File: src/rtl/multicycle_ctrl_pkg.sv
// ---------------------------------------------------------------------------
// multicycle_ctrl_pkg
// Shared definitions for the multicycle MIPS control unit:
//   - FSM state encoding (also exported on the debug state port)
//   - instruction classes produced by the decoder
//   - ALUOp_* operation codes and EXT_* immediate-extension codes
//   - datapath mux select codes (pc_src, reg_dst, wb_sel, alu_src_b)
//   - opcode / funct constants for the supported instruction subset
// ---------------------------------------------------------------------------
package multicycle_ctrl_pkg;

   // FSM states; the numeric values are visible on the debug port
   typedef enum logic [2:0] {
      S_FETCH  = 3'd0,
      S_DECODE = 3'd1,
      S_EXEC   = 3'd2,
      S_MEM    = 3'd3,
      S_WB     = 3'd4,
      S_TRAP   = 3'd7
   } state_t;

   // Instruction classes: enough to steer the FSM and the registered fields
   typedef enum logic [3:0] {
      C_RTYPE   = 4'd0,
      C_SHIFT   = 4'd1,
      C_ITYPE   = 4'd2,
      C_LUI     = 4'd3,
      C_LOAD    = 4'd4,
      C_STORE   = 4'd5,
      C_BRANCH  = 4'd6,
      C_JUMP    = 4'd7,
      C_JAL     = 4'd8,
      C_JR      = 4'd9,
      C_ILLEGAL = 4'd10
   } iclass_t;

   // ALU operation codes
   localparam logic [4:0] ALUOp_AND  = 5'd0;
   localparam logic [4:0] ALUOp_OR   = 5'd1;
   localparam logic [4:0] ALUOp_ADD  = 5'd2;
   localparam logic [4:0] ALUOp_ADDU = 5'd3;
   localparam logic [4:0] ALUOp_SUB  = 5'd6;
   localparam logic [4:0] ALUOp_SUBU = 5'd7;
   localparam logic [4:0] ALUOp_SLT  = 5'd8;
   localparam logic [4:0] ALUOp_SLL  = 5'd9;
   localparam logic [4:0] ALUOp_SRL  = 5'd10;
   localparam logic [4:0] ALUOp_SRA  = 5'd11;
   localparam logic [4:0] ALUOp_LUI  = 5'd12;

   // Immediate extension modes
   localparam logic [1:0] EXT_ZERO    = 2'd0;
   localparam logic [1:0] EXT_SIGNED  = 2'd1;
   localparam logic [1:0] EXT_HIGHPOS = 2'd2;

   // PC source select
   localparam logic [1:0] PC_SRC_PC4    = 2'b00;
   localparam logic [1:0] PC_SRC_BRANCH = 2'b01;
   localparam logic [1:0] PC_SRC_JUMP   = 2'b10;
   localparam logic [1:0] PC_SRC_RS     = 2'b11;

   // Register file destination select
   localparam logic [1:0] REG_DST_RT  = 2'b00;
   localparam logic [1:0] REG_DST_RD  = 2'b01;
   localparam logic [1:0] REG_DST_R31 = 2'b10;

   // Write-back source select
   localparam logic [1:0] WB_SEL_ALU = 2'b00;
   localparam logic [1:0] WB_SEL_MEM = 2'b01;
   localparam logic [1:0] WB_SEL_PC  = 2'b10;

   // ALU B operand select
   localparam logic [1:0] ALUB_RT   = 2'b00;
   localparam logic [1:0] ALUB_IMM  = 2'b01;
   localparam logic [1:0] ALUB_FOUR = 2'b10;

   // Opcodes (IR[31:26])
   localparam logic [5:0] OP_RTYPE = 6'b000000;
   localparam logic [5:0] OP_J     = 6'b000010;
   localparam logic [5:0] OP_JAL   = 6'b000011;
   localparam logic [5:0] OP_BEQ   = 6'b000100;
   localparam logic [5:0] OP_BNE   = 6'b000101;
   localparam logic [5:0] OP_ADDI  = 6'b001000;
   localparam logic [5:0] OP_SLTI  = 6'b001010;
   localparam logic [5:0] OP_ORI   = 6'b001101;
   localparam logic [5:0] OP_LUI   = 6'b001111;
   localparam logic [5:0] OP_LW    = 6'b100011;
   localparam logic [5:0] OP_SW    = 6'b101011;

   // R-type funct codes (IR[5:0])
   localparam logic [5:0] F_SLL  = 6'b000000;
   localparam logic [5:0] F_SRL  = 6'b000010;
   localparam logic [5:0] F_SRA  = 6'b000011;
   localparam logic [5:0] F_JR   = 6'b001000;
   localparam logic [5:0] F_ADD  = 6'b100000;
   localparam logic [5:0] F_ADDU = 6'b100001;
   localparam logic [5:0] F_SUB  = 6'b100010;
   localparam logic [5:0] F_SUBU = 6'b100011;
   localparam logic [5:0] F_AND  = 6'b100100;
   localparam logic [5:0] F_OR   = 6'b100101;
   localparam logic [5:0] F_SLT  = 6'b101010;

endpackage

File: src/rtl/multicycle_ctrl_if.sv
// ---------------------------------------------------------------------------
// multicycle_ctrl_if
// Bundle between the multicycle controller and its datapath / memory port.
//   master : the controller (consumes IR fields, ALU flag, mem_ready;
//            drives all enables, mux selects, status and debug state)
//   slave  : the datapath / memory side (the mirror image)
// Parameters: ALUCTRL_W (alu_ctrl width), CNT_W (instr_count width).
// ---------------------------------------------------------------------------
interface multicycle_ctrl_if #(
   parameter int unsigned ALUCTRL_W = 5,
   parameter int unsigned CNT_W     = 32
);
   logic [5:0]           opcode;
   logic [5:0]           funct;
   logic                 alu_zero;
   logic                 mem_ready;
   logic                 mem_re;
   logic                 mem_we;
   logic                 ir_we;
   logic                 pc_we;
   logic [1:0]           pc_src;
   logic                 reg_we;
   logic [1:0]           reg_dst;
   logic [1:0]           wb_sel;
   logic                 alu_src_a;
   logic [1:0]           alu_src_b;
   logic [1:0]           ext_op;
   logic [ALUCTRL_W-1:0] alu_ctrl;
   logic                 illegal;
   logic                 retire;
   logic [CNT_W-1:0]     instr_count;
   logic [2:0]           state;

   modport master (
      input  opcode, funct, alu_zero, mem_ready,
      output mem_re, mem_we, ir_we, pc_we, pc_src, reg_we, reg_dst, wb_sel,
             alu_src_a, alu_src_b, ext_op, alu_ctrl, illegal, retire,
             instr_count, state
   );

   modport slave (
      output opcode, funct, alu_zero, mem_ready,
      input  mem_re, mem_we, ir_we, pc_we, pc_src, reg_we, reg_dst, wb_sel,
             alu_src_a, alu_src_b, ext_op, alu_ctrl, illegal, retire,
             instr_count, state
   );
endinterface

File: src/rtl/multicycle_ctrl_decode.sv
// ---------------------------------------------------------------------------
// multicycle_ctrl_decode
// Purely combinational instruction decoder.
//   opcode, funct : IR[31:26], IR[5:0]
//   iclass        : instruction class steering the FSM
//   alu_op        : ALUOp_* code for the EXEC cycle
//   ext_op        : EXT_* immediate extension for the EXEC cycle
// Any opcode or R-type funct outside the supported set maps to C_ILLEGAL.
// ---------------------------------------------------------------------------
module multicycle_ctrl_decode
   import multicycle_ctrl_pkg::*;
(
   input  logic [5:0] opcode,
   input  logic [5:0] funct,
   output iclass_t    iclass,
   output logic [4:0] alu_op,
   output logic [1:0] ext_op
);

   // Opcode/funct to class, ALU operation and extension mode
   always_comb begin
      iclass = C_ILLEGAL;
      alu_op = ALUOp_ADD;
      ext_op = EXT_SIGNED;
      case (opcode)
         OP_RTYPE: begin
            case (funct)
               F_SLL:   begin iclass = C_SHIFT; alu_op = ALUOp_SLL;  end
               F_SRL:   begin iclass = C_SHIFT; alu_op = ALUOp_SRL;  end
               F_SRA:   begin iclass = C_SHIFT; alu_op = ALUOp_SRA;  end
               F_JR:    begin iclass = C_JR;    alu_op = ALUOp_ADD;  end
               F_ADD:   begin iclass = C_RTYPE; alu_op = ALUOp_ADD;  end
               F_ADDU:  begin iclass = C_RTYPE; alu_op = ALUOp_ADDU; end
               F_SUB:   begin iclass = C_RTYPE; alu_op = ALUOp_SUB;  end
               F_SUBU:  begin iclass = C_RTYPE; alu_op = ALUOp_SUBU; end
               F_AND:   begin iclass = C_RTYPE; alu_op = ALUOp_AND;  end
               F_OR:    begin iclass = C_RTYPE; alu_op = ALUOp_OR;   end
               F_SLT:   begin iclass = C_RTYPE; alu_op = ALUOp_SLT;  end
               default: begin iclass = C_ILLEGAL; end
            endcase
         end
         OP_J:    begin iclass = C_JUMP; end
         OP_JAL:  begin iclass = C_JAL;  end
         // Branches compare by subtraction and look at the zero flag
         OP_BEQ,
         OP_BNE:  begin iclass = C_BRANCH; alu_op = ALUOp_SUBU; end
         OP_ADDI: begin iclass = C_ITYPE;  alu_op = ALUOp_ADD; end
         OP_SLTI: begin iclass = C_ITYPE;  alu_op = ALUOp_SLT; end
         OP_ORI:  begin iclass = C_ITYPE;  alu_op = ALUOp_OR;  ext_op = EXT_ZERO; end
         OP_LUI:  begin iclass = C_LUI;    alu_op = ALUOp_LUI; ext_op = EXT_HIGHPOS; end
         OP_LW:   begin iclass = C_LOAD;   alu_op = ALUOp_ADD; end
         OP_SW:   begin iclass = C_STORE;  alu_op = ALUOp_ADD; end
         default: begin iclass = C_ILLEGAL; end
      endcase
   end

endmodule

File: src/rtl/multicycle_ctrl.sv
// ---------------------------------------------------------------------------
// multicycle_ctrl
// Multicycle MIPS control unit. Sequences each instruction through
// FETCH / DECODE / EXEC / MEM / WB, waits on mem_ready where configured,
// traps illegal encodings and counts retired instructions.
// Ports:
//   clk  : rising-edge clock
//   rst  : asynchronous active-high reset; aborts any instruction at once
//   bus  : multicycle_ctrl_if.master - IR fields, ALU zero flag and
//          mem_ready in; memory requests, datapath enables, mux selects,
//          illegal, retire, instr_count and debug state out
// Parameters:
//   ALUCTRL_W     : alu_ctrl width
//   MEM_HANDSHAKE : 1 = memory states wait for mem_ready, 0 = single cycle
//   CNT_W         : instr_count width
//   TRAP_HALT     : 1 = illegal opcode parks in TRAP, 0 = skip and refetch
// ---------------------------------------------------------------------------
module multicycle_ctrl
   import multicycle_ctrl_pkg::*;
#(
   parameter int unsigned ALUCTRL_W     = 5,
   parameter bit          MEM_HANDSHAKE = 1'b1,
   parameter int unsigned CNT_W         = 32,
   parameter bit          TRAP_HALT     = 1'b1
)(
   input  logic              clk,
   input  logic              rst,
   multicycle_ctrl_if.master bus
);

   state_t               state_r;
   state_t               next_state_s;

   iclass_t              dec_class_s;
   logic [4:0]           dec_alu_op_s;
   logic [1:0]           dec_ext_op_s;

   // Fields captured on the DECODE->EXEC edge
   iclass_t              class_r;
   logic                 bne_r;
   logic [ALUCTRL_W-1:0] alu_ctrl_r;
   logic [1:0]           ext_op_r;
   logic                 alu_src_a_r;
   logic [1:0]           alu_src_b_r;
   logic [1:0]           reg_dst_r;
   logic [1:0]           wb_sel_r;

   logic                 illegal_r;
   logic [CNT_W-1:0]     count_r;

   logic                 ready_s;
   logic                 latch_fields_s;
   logic                 illegal_set_s;
   logic                 mem_re_s;
   logic                 mem_we_s;
   logic                 ir_we_s;
   logic                 pc_we_s;
   logic [1:0]           pc_src_s;
   logic                 reg_we_s;
   logic [1:0]           reg_dst_s;
   logic [1:0]           wb_sel_s;
   logic                 alu_src_a_s;
   logic [1:0]           alu_src_b_s;
   logic [1:0]           ext_op_s;
   logic [ALUCTRL_W-1:0] alu_ctrl_s;
   logic                 retire_s;

   multicycle_ctrl_decode u_decode (
      .opcode (bus.opcode),
      .funct  (bus.funct),
      .iclass (dec_class_s),
      .alu_op (dec_alu_op_s),
      .ext_op (dec_ext_op_s)
   );

   // Without the handshake every memory access completes in its first cycle
   assign ready_s = MEM_HANDSHAKE ? bus.mem_ready : 1'b1;

   // FSM state register
   always_ff @(posedge clk or posedge rst) begin
      if (rst) begin
         state_r <= S_FETCH;
      end else begin
         state_r <= next_state_s;
      end
   end

   // Next-state and per-state datapath controls
   always_comb begin
      next_state_s   = state_r;
      latch_fields_s = 1'b0;
      illegal_set_s  = 1'b0;
      mem_re_s       = 1'b0;
      mem_we_s       = 1'b0;
      ir_we_s        = 1'b0;
      pc_we_s        = 1'b0;
      pc_src_s       = PC_SRC_PC4;
      reg_we_s       = 1'b0;
      retire_s       = 1'b0;
      // Outside DECODE the ALU/mux fields show the registered decode
      reg_dst_s      = reg_dst_r;
      wb_sel_s       = wb_sel_r;
      alu_src_a_s    = alu_src_a_r;
      alu_src_b_s    = alu_src_b_r;
      ext_op_s       = ext_op_r;
      alu_ctrl_s     = alu_ctrl_r;
      // While reset is held every request and enable stays low
      if (rst) begin
         next_state_s = S_FETCH;
      end else begin
         case (state_r)
            S_FETCH: begin
               mem_re_s = 1'b1;
               if (ready_s) begin
                  ir_we_s      = 1'b1;
                  pc_we_s      = 1'b1;
                  next_state_s = S_DECODE;
               end else begin
                  next_state_s = S_FETCH;
               end
            end
            S_DECODE: begin
               // ALU speculatively forms the branch target pc+4 + (imm<<2)
               alu_src_a_s = 1'b0;
               alu_src_b_s = ALUB_IMM;
               ext_op_s    = EXT_SIGNED;
               alu_ctrl_s  = ALUCTRL_W'(ALUOp_ADD);
               case (dec_class_s)
                  C_JUMP: begin
                     pc_we_s      = 1'b1;
                     pc_src_s     = PC_SRC_JUMP;
                     retire_s     = 1'b1;
                     next_state_s = S_FETCH;
                  end
                  C_JAL: begin
                     // Link register takes the already-incremented PC
                     pc_we_s      = 1'b1;
                     pc_src_s     = PC_SRC_JUMP;
                     reg_we_s     = 1'b1;
                     reg_dst_s    = REG_DST_R31;
                     wb_sel_s     = WB_SEL_PC;
                     retire_s     = 1'b1;
                     next_state_s = S_FETCH;
                  end
                  C_JR: begin
                     pc_we_s      = 1'b1;
                     pc_src_s     = PC_SRC_RS;
                     retire_s     = 1'b1;
                     next_state_s = S_FETCH;
                  end
                  C_ILLEGAL: begin
                     illegal_set_s = 1'b1;
                     next_state_s  = TRAP_HALT ? S_TRAP : S_FETCH;
                  end
                  default: begin
                     latch_fields_s = 1'b1;
                     next_state_s   = S_EXEC;
                  end
               endcase
            end
            S_EXEC: begin
               case (class_r)
                  C_BRANCH: begin
                     // beq takes on zero, bne on non-zero
                     pc_we_s      = bus.alu_zero ^ bne_r;
                     pc_src_s     = PC_SRC_BRANCH;
                     retire_s     = 1'b1;
                     next_state_s = S_FETCH;
                  end
                  C_LOAD,
                  C_STORE: begin
                     next_state_s = S_MEM;
                  end
                  default: begin
                     next_state_s = S_WB;
                  end
               endcase
            end
            S_MEM: begin
               if (class_r == C_STORE) begin
                  mem_we_s = 1'b1;
                  if (ready_s) begin
                     retire_s     = 1'b1;
                     next_state_s = S_FETCH;
                  end else begin
                     next_state_s = S_MEM;
                  end
               end else begin
                  mem_re_s = 1'b1;
                  if (ready_s) begin
                     next_state_s = S_WB;
                  end else begin
                     next_state_s = S_MEM;
                  end
               end
            end
            S_WB: begin
               reg_we_s     = 1'b1;
               retire_s     = 1'b1;
               next_state_s = S_FETCH;
            end
            S_TRAP: begin
               next_state_s = S_TRAP;
            end
            default: begin
               next_state_s = S_FETCH;
            end
         endcase
      end
   end

   // Decoded fields, captured once per instruction on DECODE->EXEC
   always_ff @(posedge clk or posedge rst) begin
      if (rst) begin
         class_r     <= C_RTYPE;
         bne_r       <= 1'b0;
         alu_ctrl_r  <= '0;
         ext_op_r    <= EXT_ZERO;
         alu_src_a_r <= 1'b0;
         alu_src_b_r <= ALUB_RT;
         reg_dst_r   <= REG_DST_RT;
         wb_sel_r    <= WB_SEL_ALU;
      end else if (latch_fields_s) begin
         class_r     <= dec_class_s;
         bne_r       <= (bus.opcode == OP_BNE);
         alu_ctrl_r  <= ALUCTRL_W'(dec_alu_op_s);
         ext_op_r    <= dec_ext_op_s;
         alu_src_a_r <= (dec_class_s == C_SHIFT);
         alu_src_b_r <= (dec_class_s inside {C_RTYPE, C_SHIFT, C_BRANCH}) ? ALUB_RT : ALUB_IMM;
         reg_dst_r   <= (dec_class_s inside {C_RTYPE, C_SHIFT}) ? REG_DST_RD : REG_DST_RT;
         wb_sel_r    <= (dec_class_s == C_LOAD) ? WB_SEL_MEM : WB_SEL_ALU;
      end
   end

   // Sticky illegal-instruction flag, cleared only by reset
   always_ff @(posedge clk or posedge rst) begin
      if (rst) begin
         illegal_r <= 1'b0;
      end else if (illegal_set_s) begin
         illegal_r <= 1'b1;
      end
   end

   // Retired-instruction counter, wraps naturally at 2^CNT_W
   always_ff @(posedge clk or posedge rst) begin
      if (rst) begin
         count_r <= '0;
      end else if (retire_s) begin
         count_r <= count_r + CNT_W'(1);
      end
   end

   assign bus.mem_re      = mem_re_s;
   assign bus.mem_we      = mem_we_s;
   assign bus.ir_we       = ir_we_s;
   assign bus.pc_we       = pc_we_s;
   assign bus.pc_src      = pc_src_s;
   assign bus.reg_we      = reg_we_s;
   assign bus.reg_dst     = reg_dst_s;
   assign bus.wb_sel      = wb_sel_s;
   assign bus.alu_src_a   = alu_src_a_s;
   assign bus.alu_src_b   = alu_src_b_s;
   assign bus.ext_op      = ext_op_s;
   assign bus.alu_ctrl    = alu_ctrl_s;
   assign bus.illegal     = illegal_r;
   assign bus.retire      = retire_s;
   assign bus.instr_count = count_r;
   assign bus.state       = state_r;

endmodule
File: src/flat_wrapper.sv
// flat-port wrapper written by rule: the top's interface ports become plain ports
module multicycle_ctrl_flat import multicycle_ctrl_pkg::*;
#(
   parameter int unsigned ALUCTRL_W     = 5,
   parameter bit          MEM_HANDSHAKE = 1'b1,
   parameter int unsigned CNT_W         = 32,
   parameter bit          TRAP_HALT     = 1'b1
)
  (clk, rst, bus_opcode, bus_funct, bus_alu_zero, bus_mem_ready, bus_mem_re, bus_mem_we, bus_ir_we, bus_pc_we, bus_pc_src, bus_reg_we, bus_reg_dst, bus_wb_sel, bus_alu_src_a, bus_alu_src_b, bus_ext_op, bus_alu_ctrl, bus_illegal, bus_retire, bus_instr_count, bus_state);
  multicycle_ctrl_if #(.ALUCTRL_W(ALUCTRL_W), .CNT_W(CNT_W)) bus_i ();
  input  logic clk;
  input  logic rst;
  input wire logic [$bits(bus_i.opcode)-1:0] bus_opcode;
  input wire logic [$bits(bus_i.funct)-1:0] bus_funct;
  input wire logic [$bits(bus_i.alu_zero)-1:0] bus_alu_zero;
  input wire logic [$bits(bus_i.mem_ready)-1:0] bus_mem_ready;
  output wire logic [$bits(bus_i.mem_re)-1:0] bus_mem_re;
  output wire logic [$bits(bus_i.mem_we)-1:0] bus_mem_we;
  output wire logic [$bits(bus_i.ir_we)-1:0] bus_ir_we;
  output wire logic [$bits(bus_i.pc_we)-1:0] bus_pc_we;
  output wire logic [$bits(bus_i.pc_src)-1:0] bus_pc_src;
  output wire logic [$bits(bus_i.reg_we)-1:0] bus_reg_we;
  output wire logic [$bits(bus_i.reg_dst)-1:0] bus_reg_dst;
  output wire logic [$bits(bus_i.wb_sel)-1:0] bus_wb_sel;
  output wire logic [$bits(bus_i.alu_src_a)-1:0] bus_alu_src_a;
  output wire logic [$bits(bus_i.alu_src_b)-1:0] bus_alu_src_b;
  output wire logic [$bits(bus_i.ext_op)-1:0] bus_ext_op;
  output wire logic [$bits(bus_i.alu_ctrl)-1:0] bus_alu_ctrl;
  output wire logic [$bits(bus_i.illegal)-1:0] bus_illegal;
  output wire logic [$bits(bus_i.retire)-1:0] bus_retire;
  output wire logic [$bits(bus_i.instr_count)-1:0] bus_instr_count;
  output wire logic [$bits(bus_i.state)-1:0] bus_state;
  assign bus_i.opcode = bus_opcode;
  assign bus_i.funct = bus_funct;
  assign bus_i.alu_zero = bus_alu_zero;
  assign bus_i.mem_ready = bus_mem_ready;
  assign bus_mem_re = bus_i.mem_re;
  assign bus_mem_we = bus_i.mem_we;
  assign bus_ir_we = bus_i.ir_we;
  assign bus_pc_we = bus_i.pc_we;
  assign bus_pc_src = bus_i.pc_src;
  assign bus_reg_we = bus_i.reg_we;
  assign bus_reg_dst = bus_i.reg_dst;
  assign bus_wb_sel = bus_i.wb_sel;
  assign bus_alu_src_a = bus_i.alu_src_a;
  assign bus_alu_src_b = bus_i.alu_src_b;
  assign bus_ext_op = bus_i.ext_op;
  assign bus_alu_ctrl = bus_i.alu_ctrl;
  assign bus_illegal = bus_i.illegal;
  assign bus_retire = bus_i.retire;
  assign bus_instr_count = bus_i.instr_count;
  assign bus_state = bus_i.state;
  multicycle_ctrl #(.ALUCTRL_W(ALUCTRL_W), .MEM_HANDSHAKE(MEM_HANDSHAKE), .CNT_W(CNT_W), .TRAP_HALT(TRAP_HALT)) u_core (.clk(clk), .rst(rst), .bus(bus_i));
endmodule
File: config.mk
export PLATFORM = asap7
export DESIGN_NAME = multicycle_ctrl_flat
export DESIGN_NICKNAME = d
export VERILOG_FILES = /design/src/rtl/multicycle_ctrl_pkg.sv /design/src/rtl/multicycle_ctrl_if.sv /design/src/rtl/multicycle_ctrl_decode.sv /design/src/rtl/multicycle_ctrl.sv /design/src/flat_wrapper.sv
export SDC_FILE = /design/constraint.sdc
export NUM_CORES = 1
export LEC_CHECK = 0
export ABC_AREA = 1
export BUFFER_PORTS_ARGS = -buffer_cell BUFx4_ASAP7_75t_R
export CAP_MARGIN = 15
export CORE_MARGIN = 1
export CORE_UTILIZATION = 30
export CORNER = WC
export CTS_CLUSTER_DIAMETER = 10
export CTS_CLUSTER_SIZE = 8
export DETAILED_ROUTE_END_ITERATION = 8
export SYNTH_ARGS = -nofsm -noshare
export SYNTH_HDL_FRONTEND = slang
export SYNTH_HIERARCHICAL = 1
export SYNTH_MINIMUM_KEEP_SIZE = 0
export SYNTH_SLANG_ARGS = --single-unit
File: constraint.sdc
# times in ps, capacitances in fF
create_clock -name clk -period 1505 [get_ports clk]
set_input_delay 0 -clock clk [delete_from_list [all_inputs] [get_ports clk]]
set_output_delay 0 -clock clk [all_outputs]
set_load 5 [all_outputs]
# Word-level counts from Yosys, hierarchy flattened
# Index checks and enable logic that the tools add are counted.
# op_classes
addsub	1
n_eq_ne	35
n_mux	60
bitwise	1
reduce_logical	14
# op_table
op	count
6-bit equality test (second input constant)	9
4-bit one-hot mux with 9 select lines	1
32-bit by 1-bit adder with 32-bit output (second input constant)	1
4-bit one-hot mux with 8 select lines	1
6-bit by 4-bit equality test with 1-bit output (second input constant)	5
1-bit two-way mux	29
4-bit by 3-bit equality test with 1-bit output (second input constant)	6
6-bit by 2-bit equality test with 1-bit output (second input constant)	4
2-bit two-way mux	12
4-bit one-hot mux with 5 select lines	1
3-bit one-hot mux with 5 select lines	1
4-bit equality test (second input constant)	3
6-bit by 3-bit equality test with 1-bit output (second input constant)	2
6-bit zero test	2
2-bit one-hot mux with 2 select lines	3
3-bit one-hot mux with 2 select lines	2
4-bit one-hot mux with 3 select lines	1
5-bit two-way mux	2
3-bit two-way mux	3
3-bit OR reduction	3
7-bit OR reduction	1
3-bit by 2-bit equality test with 1-bit output (second input constant)	2
3-bit equality test (second input constant)	2
2-bit OR reduction	3
11 further kinds	12
# word_totals
reg_bits	55
out_inout_bits	58
wordCells	122

# Depth between registers and ports, before layout
# Gate-level depths: netlist of the first run.
# logic_depth
ltp_word	9
depth_mapped	17
mapped_depth_nobuf	16

# By module
# The synthesis of the first run kept the hierarchy.
# by_module_without_submodules
mod	instances	cells_per_inst	area_per_inst_um2	seq_area_each_um2
multicycle_ctrl	1	421	54.354	19.712
multicycle_ctrl_decode	1	92	9.273	0.000

# Worst setup path after synthesis of the first run
# OpenSTA, ideal clock, no wires.
# synth_timing
path_kind	input-to-reg
start	in bus_opcode[3]
end	reg u_core.alu_src_a_r
setup_time_ps	34.0
t_arrival_ps	473.8
required_time_ps	1471.0
path_slack_ps	997.2
path_stages	16
n_path_buf	1
path_cell_list	NOR2x1 > NAND3x1 > NAND2x1 > NOR2x2 > NAND3x1 > NAND2x1 > INVx2 > NOR3x1 > INVx1 > NAND2x1 > NOR2x2 > NAND2x2 > INVx4 > BUFx12f > NAND2x2 > OA21x2
# synth_via
elab_chain_len	8
# synth_lines
item	line_no	source
start: declaration	flat_wrapper.sv:13	input wire logic [$bits(bus_i.opcode)-1:0] bus_opcode;
6-bit by 4-bit equality test with 1-bit output / 6-bit by 3-bit equality test with 1-bit output (equally long branches)	multicycle_ctrl_decode.sv:25	case (opcode)
3-bit OR reduction (no line) / 2-bit OR reduction (equally long branches)	n/a	
4-bit one-hot mux with 8 select lines *	multicycle_ctrl_decode.sv:25	
net u_core.dec_class_s[3]	multicycle_ctrl.sv:34	iclass_t dec_class_s;
4-bit by 3-bit equality test with 1-bit output / 4-bit equality test (equally long branches)	multicycle_ctrl.sv:128	case (dec_class_s)
4-bit OR reduction (no line)	n/a	
1-bit two-way mux	multicycle_ctrl.sv:128	
1-bit two-way mux	multicycle_ctrl.sv:111	case (state_r)
1-bit two-way mux	multicycle_ctrl.sv:108	if (rst) begin
end signal: assignment	multicycle_ctrl.sv:228	alu_src_a_r <= (dec_class_s == C_SHIFT);
end: declaration	multicycle_ctrl.sv:43	logic alu_src_a_r;
# Mark *: on every way through the listed nets, which the timed path passes. The rest lies on a longest branch.
# A chain may end at the register's enable or synchronous reset.

# Final worst setup path of the first run
# layout_timing
start	in bus_opcode[3]
end	out bus_retire
# layout_via
elab_chain_len	8
# layout_lines
item	line_no	source
6-bit by 4-bit equality test with 1-bit output / 6-bit by 3-bit equality test with 1-bit output (equally long branches)	multicycle_ctrl_decode.sv:25	
3-bit OR reduction (no line) / 2-bit OR reduction (equally long branches)	n/a	
4-bit one-hot mux with 8 select lines *	multicycle_ctrl_decode.sv:25	
net u_core.dec_class_s[3]	multicycle_ctrl.sv:34	
4-bit by 3-bit equality test with 1-bit output / 4-bit equality test (equally long branches)	multicycle_ctrl.sv:128	
3-bit OR reduction (no line) *	n/a	
1-bit two-way mux *	multicycle_ctrl.sv:128	
1-bit one-hot mux with 4 select lines *	multicycle_ctrl.sv:111	
1-bit two-way mux *	multicycle_ctrl.sv:108	
end: declaration	flat_wrapper.sv:30	output wire logic [$bits(bus_i.retire)-1:0] bus_retire;
# Marked as above.

==> reports/results.ini, run 1 <==
[detailed_routing]
drt-initial-drc-count = 71
wl_m3_um = 648
num_vias = 4324
wl_m2_um = 505
drc = 0
drtAntennaViolNets = 0
wl_m4_um = 74
first_pass_iters = 2
wl_per_cell_um = 1.676
drt_wl_total_mm = 1.259
vias_per_cell = 5.758

[placed_design]
gp_congestion = 0.5533
placed_cell_area_um2 = 74.80
preCtsSetupSlack_ps = 772.4
hpwl_mm = 1.031
portBuffers = 72

[pwr]
leakagePower_nw = 796.4
totalPowerFinal_uw = 177.7
vdd_ir_drop_max_mv = 0.6979
power_per_cell_area_nw_per_um2 = 2327

[timing]
tightest_slew_ps = 259.6
min_period_over_period_pct = 48.82
fin_tns_setup_ps = 0
setup_viol = 0
slew-limit-headroom_pct = 18.88
skew_ps = 8.683
timing.final.crit_period_ps = 734.7
rsz0062_at_grt = false
layout_setup_ws_ps = 770.3
clock.fmax_mhz = 1361
slew_viol_final = 0
finalHoldViolCount = 0

[yosys]
synth_cells = 513
synth-warning-count = 34
syn_area_um2 = 63.63
seq_area_frac_synth_pct = 30.98
ys_ff_latch = 52
ys_types = 39
syn_area_per_cell_um2 = 0.1240

[hold_path]
holdCritStartpoint = bus_opcode[2]
min_path_type = primary input to flip-flop

[final_layout]
diodes = 0
final_util_pct = 36.74
finish.instance_area_um2 = 76.37
multi_input_area_um2 = 38.36
fin_nets = 660
area_growth_pct = 20.03
regArea_um2 = 19.71
fillCellCount = 1078
drive_gt1_share_pct = 25.43

[clock_network]
cts_setup_buffers = 0
cts.repair.resized = 0
cts_sinks = 52
clk_latency_ps = 91
h-tree-depth = 2
clk_pin_slew_ps = 52
root_buffer = BUFx4
cts_hold_buf = 10
cts_max_path_buffers = 2
cts_inserted_buffers = 5
cts_tree = done

[die]
rows = 53
die_x_um = 16.56
core_um2 = 207.9
dieArea_um2 = 274.3
die_y_um = 16.56
ios = 74
initial_utilization_pct = 30.61

[global_route]
m3_usage_pct = 12.03
grt_pass1_vias = 4258
grt_pass1_wl_mm = 2.052
overflow = 0
grt.total_usage_pct = 5.662
grtUsagem4_pct = 1.913
grt_max_degree = 44
top_usage_layer = M2
grtUsagem2_pct = 12.24

[worst_setup_path]
cp_max_fo = 43
worstPathArrival_ps = 735
r2r-start = u_core/bus.state[1]
cp-start-kind = primary input
startpoint = bus_opcode[3]
crit_required_ps = 1505
endpoint_kind = output port
worst-setup-path-type = primary input to output port

[run_status]
status = completed

[job]
max_cap_viol_count = 0

per-stage QoR:
stage / hold slack (ps) / cells
2_1_floorplan: -11.06 / 564
3_3_place_gp: 38.25 / 733
3_5_place_dp: 39.11 / 733
4_1_cts: 4.144 / 751
5_1_grt: 2.593 / 751
6_report: 7.226 / 751
state kept, by name (all words and copies together), names as in the netlist:
register	cells
u_core/alu_src_a_r	1
u_core/class_r	4
u_core/wb_sel_r	1
u_core/reg_dst_r	1
u_core/bus.state	3
u_core/bus.illegal	1
u_core/bus.instr_count	32
u_core/alu_ctrl_r	5
u_core/bne_r	1
u_core/ext_op_r	2
u_core/alu_src_b_r	1
cells by family (layout without fill, tap and decap cells):
kind of cell	after synthesis	count (layout)	share of synthesized area [%]
XOR/XNOR	23	23	5.797
AO/OA/AOI/OAI	74	74	12.69
flip-flops	52	52	30.98
AND/OR/NAND/NOR	270	270	41.80
buffers and inverters	91	172	8.524
other	3	54	0.2062
power breakdown:
part | internal (mW) | switching, mW
registers | 0.0460 | 0.0136
clock network | 0.00596 | 0.0123
logic | 0.0428 | 0.0563
area by class of cell:
type                    count  area share, %
clock buffers               5         0.6682
clock inverters             3         0.4391
flip-flops and latches     52          25.81
multi-input cells         367          50.23
tie cells                  54          3.093
well taps                 106          4.047
inverters                  80          4.926
repair buffers             84          10.79
cells in the mapped netlist, drive strengths merged:
| library cell | count | area share, % |
|---|---|---|
| AOI22 | 2 | 0.46 |
| OAI22 | 2 | 0.46 |
| OR2 | 2 | 0.27 |
| AND4 | 1 | 0.16 |
| AND3 | 21 | 3.3 |
| OR3 | 4 | 0.55 |
| NAND3 | 16 | 4.2 |
| TIELO | 2 | 0.14 |
| NOR2 | 118 | 17 |
| OR4 | 1 | 0.16 |
| OAI21 | 27 | 4.9 |
| AO221 | 1 | 0.23 |
| XOR2 | 21 | 5.3 |
| BUF | 11 | 2.7 |
| TIEHI | 1 | 0.069 |
| INV | 80 | 5.9 |
| OA21 | 8 | 1.3 |
| AND2 | 12 | 1.7 |
| XNOR2 | 2 | 0.50 |
| AO21 | 20 | 2.7 |
| NOR3 | 6 | 1.7 |
| NAND2 | 88 | 13 |
| DFFASRHQN | 52 | 31 |
| AND5 | 1 | 0.18 |
| AOI21 | 14 | 2.6 |
cell usage in the layout, fill, tap and decap left out:
cell and n:
NOR2x1 112, NAND2x1 81, BUFx4 77, INVx1 70
DFFASRHQNx1 52, TIEHIx1 52, OAI21x1 27, XOR2x2 21
AO21x1 20, AND3x1 19, NAND3x1 15, AOI21x1 14
BUFx2 11, AND2x2 11, OA21x2 8, NAND2x2 7
NOR2x2 6, INVx2 5, NOR3x1 5, OR3x1 4
INVx3 3, INVx6 2, INVx5 2, AND3x4 2
OAI22x1 2, XNOR2x2 2, AOI22x1 2, TIELOx1 2
OR2x2 2, AND2x4 1, OR4x1 1, INVx4 1
AND5x1 1, AND4x1 1, AO221x1 1, BUFx3 1
NOR3x2 1, NAND3x2 1
path summary, 6_finish.rpt:
check | end | slack [ps] | cells after the start
worst max-delay path | bus_retire | 770 | 18
worst min register to register | u_core/wb_sel_r[0] | 85 | 1
worst max register to register | u_core/bus.instr_count[3] | 877 | 9
worst min-delay path | u_core/bne_r | 7 | 4
min in group asynchronous | u_core/class_r[1] | 24 | 4
max in group asynchronous | u_core/bus.instr_count[7] | 1284 | 5
critical path, stage by stage:
cell,delay [ps]
BUFx2,23
BUFx4,44
AND3x4,42
BUFx2,33
NAND2x2,26
NAND2x1,33
NOR2x1,26
NAND3x1,18
NAND2x1,39
INVx2,29
NAND2x1,23
NOR2x1,20
OAI21x1,36
NAND2x1,23
OAI21x1,32
BUFx3,135
INVx5,62
BUFx4,71
per-layer routing:
| metal | vias up | part of all wire (%) |
|---|---|---|
| M1 | 1784 | - |
| M2 | 2351 | 40 |
| M3 | 150 | 51 |
| M4 | 39 | 5.9 |
| M5 | 0 | 2.4 |
| M6 | 0 | 0 |
| M7 | - | 0 |
Note: power is estimated with default switching activity, not from simulation.
==> run 2: changes to the inputs <==
Settings changed: ABC_AREA 1 to 0.
Clock period 1505 ps to 730 ps, I/O delays scaled along.
==> run 2 against run 1 <==
Effect of this change: combinational power fell by 2%; flip-flop and latch count did not move; first-iteration DRC count up 44%; critical path depth shrank 6; synthesized cell count fell by 22%; sequential share of layout area rose by 5.0 points; die area shrank 16%; worst setup slack got worse by 700 ps; register-to-register slack got worse by 750 ps; non-clock buffer count rose by 1; global-route usage increased by 0.16 points; wire length shrank 13%; largest power group unchanged.
==> reports/results.ini, run 2 <==
[run_status]
status = completed

[detailed_routing]
first_pass_iters = 4  ; +2
wl_m3_um = 531  ; -18%
drtAntennaViolNets = 0  ; unchanged
top_layer = M5
num_vias = 3979  ; -8.0%
wl_m4_um = 90  ; +22%
wl_m2_um = 447  ; -11%
wl_per_cell_um = 1.791  ; +6.8%
vias_per_cell = 6.502  ; +13%
drt-initial-drc-count = 102  ; +44%
drt_wl_total_mm = 1.096  ; -13%
drc = 0  ; unchanged

[final_layout]
final_cells = 612  ; -19%
final_util_pct = 37.57  ; +0.83 points
drive_gt1_share_pct = 33.72  ; +8.3 points
layout_commonest_cell = BUFx4
diodes = 0  ; unchanged
largest_register_ffs = 32  ; unchanged
layout_common_cells = BUFx4 (77), INVx1 (62), DFFASRHQNx1 (52), TIEHIx1 (52), OR4x1 (33)
area_growth_pct = 22.92
fillCellCount = 857  ; -21%
fin_nets = 531  ; -20%

[placed_design]
dp_cells = 596  ; -19%
hpwl_um = 833.4  ; -19%
portBuffers = 72  ; unchanged
gp_congestion = 0.5559  ; +0.47%
preCtsSetupSlack_ps = 40.48  ; -731.9 ps

[clock_network]
cts_max_path_buffers = 2  ; unchanged
root_buffer = BUFx4
cts_tree = done
h-tree-depth = 2  ; unchanged
cts_inserted_buffers = 5  ; unchanged
cts.repair.resized = 0  ; unchanged
cts_sinks = 52  ; unchanged
clk_pin_slew_ps = 44  ; -8 ps
cts_hold_buf = 8  ; -2
clk_latency_ps = 89  ; -2 ps
cts_setup_buffers = 0  ; unchanged

[worst_setup_path]
critPathBufInv = 2  ; -5
endpoint_kind = output port
slowest_delay_ps = 109  ; -26 ps
cp_top_family = compound AO/OA/AOI/OAI gates
worstPathArrival_ps = 657  ; -77 ps
critPathSlowestCell = OA211x2
crit_required_ps = 730  ; -775 ps
path_cells = BUFx4 > OR2x2 > AO21x1 > OA211x2 > OA211x2 > OR4x1 > NAND2x1 > OR3x1 > AO21x1 > OA211x2 > NOR2x1 > BUFx4
critical_path.most_common_cell = OA211x2
cp-start-kind = primary input
worst-setup-path-type = primary input to output port
cp_max_fo = 32  ; -26%

[timing]
clock.fmax_mhz = 1521
timing.final.crit_period_ps = 657.3
skew_ps = 7.989  ; -0.6945 ps
rsz0062_at_grt = false
layout_setup_ws_ps = 72.70  ; -697.6 ps
setup_viol = 0  ; unchanged
fin_tns_setup_ps = 0  ; unchanged
tightest_slew_ps = 197.2  ; -62.40 ps
min_period_over_period_pct = 90.04
slew_viol_final = 0  ; unchanged
slew-limit-headroom_pct = 38.38  ; +20 points
finalHoldViolCount = 0  ; unchanged

[pwr]
internal_power_uw = 135.4  ; +43%
p_sw_uw = 87.69  ; +6.7%
leakagePower_nw = 639.2  ; -20%
vdd_ir_drop_max_mv = 0.9802  ; +40%
clkPwrFrac_pct = 17.3  ; +7.0 points
power_frac_seq_pct = 39.0  ; +5.4 points
power.share.switching_pct = 39.19  ; -7.0 points
p_comb_share_pct = 43.7  ; -12 points
power_per_cell_area_nw_per_um2 = 3502  ; +50%

[die]
ios = 74  ; unchanged
core_um2 = 170.1  ; -18%
die_x_um = 15.16  ; -8.5%
die_y_um = 15.16  ; -8.5%
dieArea_um2 = 229.9  ; -16%
initial_utilization_pct = 30.56  ; -0.045 points
rows = 48  ; -9.4%

[yosys]
ys_ff_latch = 52  ; unchanged
syn_area_per_cell_um2 = 0.1296  ; +4.5%
synth_area_leaders = DFFASRHQNx1 (38%), XNOR2x2 (9.3%), OR4x1 (6.5%)
synth_commonest_cells = INVx1 (63), DFFASRHQNx1 (52), OR4x1 (33)
synth-warning-count = 34  ; unchanged
synth_top_flop_cell = DFFASRHQNx1
ys_types = 33  ; -15%
async_reset_ff_share_pct = 100.0  ; unchanged
synth_top_area_share_pct = 37.92  ; +6.9 points
yosys.cell_count.top_type = INVx1
synth_cells = 401  ; -22%
synth_area_leader_cell = DFFASRHQNx1
seq_area_frac_synth_pct = 37.92  ; +6.9 points
syn_area_um2 = 51.98  ; -18%

[job]
max_cap_viol_count = 0  ; unchanged

[global_route]
grt_pass1_vias = 3689  ; -13%
grt.total_usage_pct = 5.819  ; +0.16 points
grt_max_degree = 39  ; -11%
grt_pass1_wl_mm = 1.767  ; -14%
overflow = 0  ; unchanged

[hold_path]
min_path_type = primary input to flip-flop

## run 2: metrics by stage
step | hold WS (ps) | total power [mW] | cell area, µm²
after global routing | 3.310 | 0.2326 | 63.89
after global placement | 74.56 | 0.1864 | 62.37
after CTS | 1.380 | 0.2259 | 63.89
after detailed placement | 73.44 | 0.1868 | 62.37
final | 3.653 | 0.2237 | 63.89
after floorplan | 26.45 | 0.1592 | 54.21
## run 2: cell type report
| cell class | count | area [µm²] | area share, % |
|---|---|---|---|
| inverter | 65 | 2.887 | 4.518 |
| tap | 96 | 2.799 | 4.382 |
| clock inverter | 2 | 0.2187 | 0.3423 |
| tie | 54 | 2.362 | 3.697 |
| timing repair buffer | 85 | 8.296 | 12.98 |
| multi-input combinational | 252 | 26.90 | 42.10 |
| sequential | 52 | 19.71 | 30.85 |
| clock buffer | 6 | 0.7144 | 1.118 |
## run 2: cell families (layout without fill, tap and decap cells)
logic type / Yosys count / in the layout / synth area share [%]
compound gates: 64 / 64 / 13.24
buf+inv: 94 / 158 / 10.07
simple gates: 154 / 154 / 27.94
flops: 52 / 52 / 37.92
xor+xnor: 34 / 34 / 10.58
other cells: 3 / 54 / 0.2525
## run 2: final timing paths
kind	start	endpoint	slack [ps]	depth (start not counted)
max in group asynchronous	rst	u_core/bus.instr_count[23]	457	5
worst min register to register	u_core/bus.illegal	u_core/bus.illegal	83	1
min in group asynchronous	rst	u_core/bus.state[2]	67	4
worst max register to register	u_core/bus.instr_count[0]	u_core/bus.instr_count[24]	128	6
worst max-delay path	bus_funct[2]	bus_retire	73	12
worst min-delay path	bus_opcode[3]	u_core/alu_ctrl_r[0]	4	4
## run 2: worst reg2reg max path: cells and delay by family, from the launching register on
family / cells / stage delay (ps)
and+or+nand+nor: 5 / 397
DFF: 1 / 131
xor gates and xnor gates: 1 / 47
## run 2: power by group through the flow
stage / registers [mW] / logic (mW) / clock network [mW]
after global placement: 0.0890 / 0.0973 / 0
final: 0.0873 / 0.0978 / 0.0386
after detailed placement: 0.0891 / 0.0977 / 0
after global routing: 0.0884 / 0.102 / 0.0420
after CTS: 0.0875 / 0.0986 / 0.0398
after floorplan: 0.0865 / 0.0727 / 0
## run 2: routing by layer
layer,global-route usage [%],vias up
M1,-,1527
M7,0,-
M5,1.400,0
M2,13.42,2222
M3,11.37,193
M4,2.225,37
M6,0,0
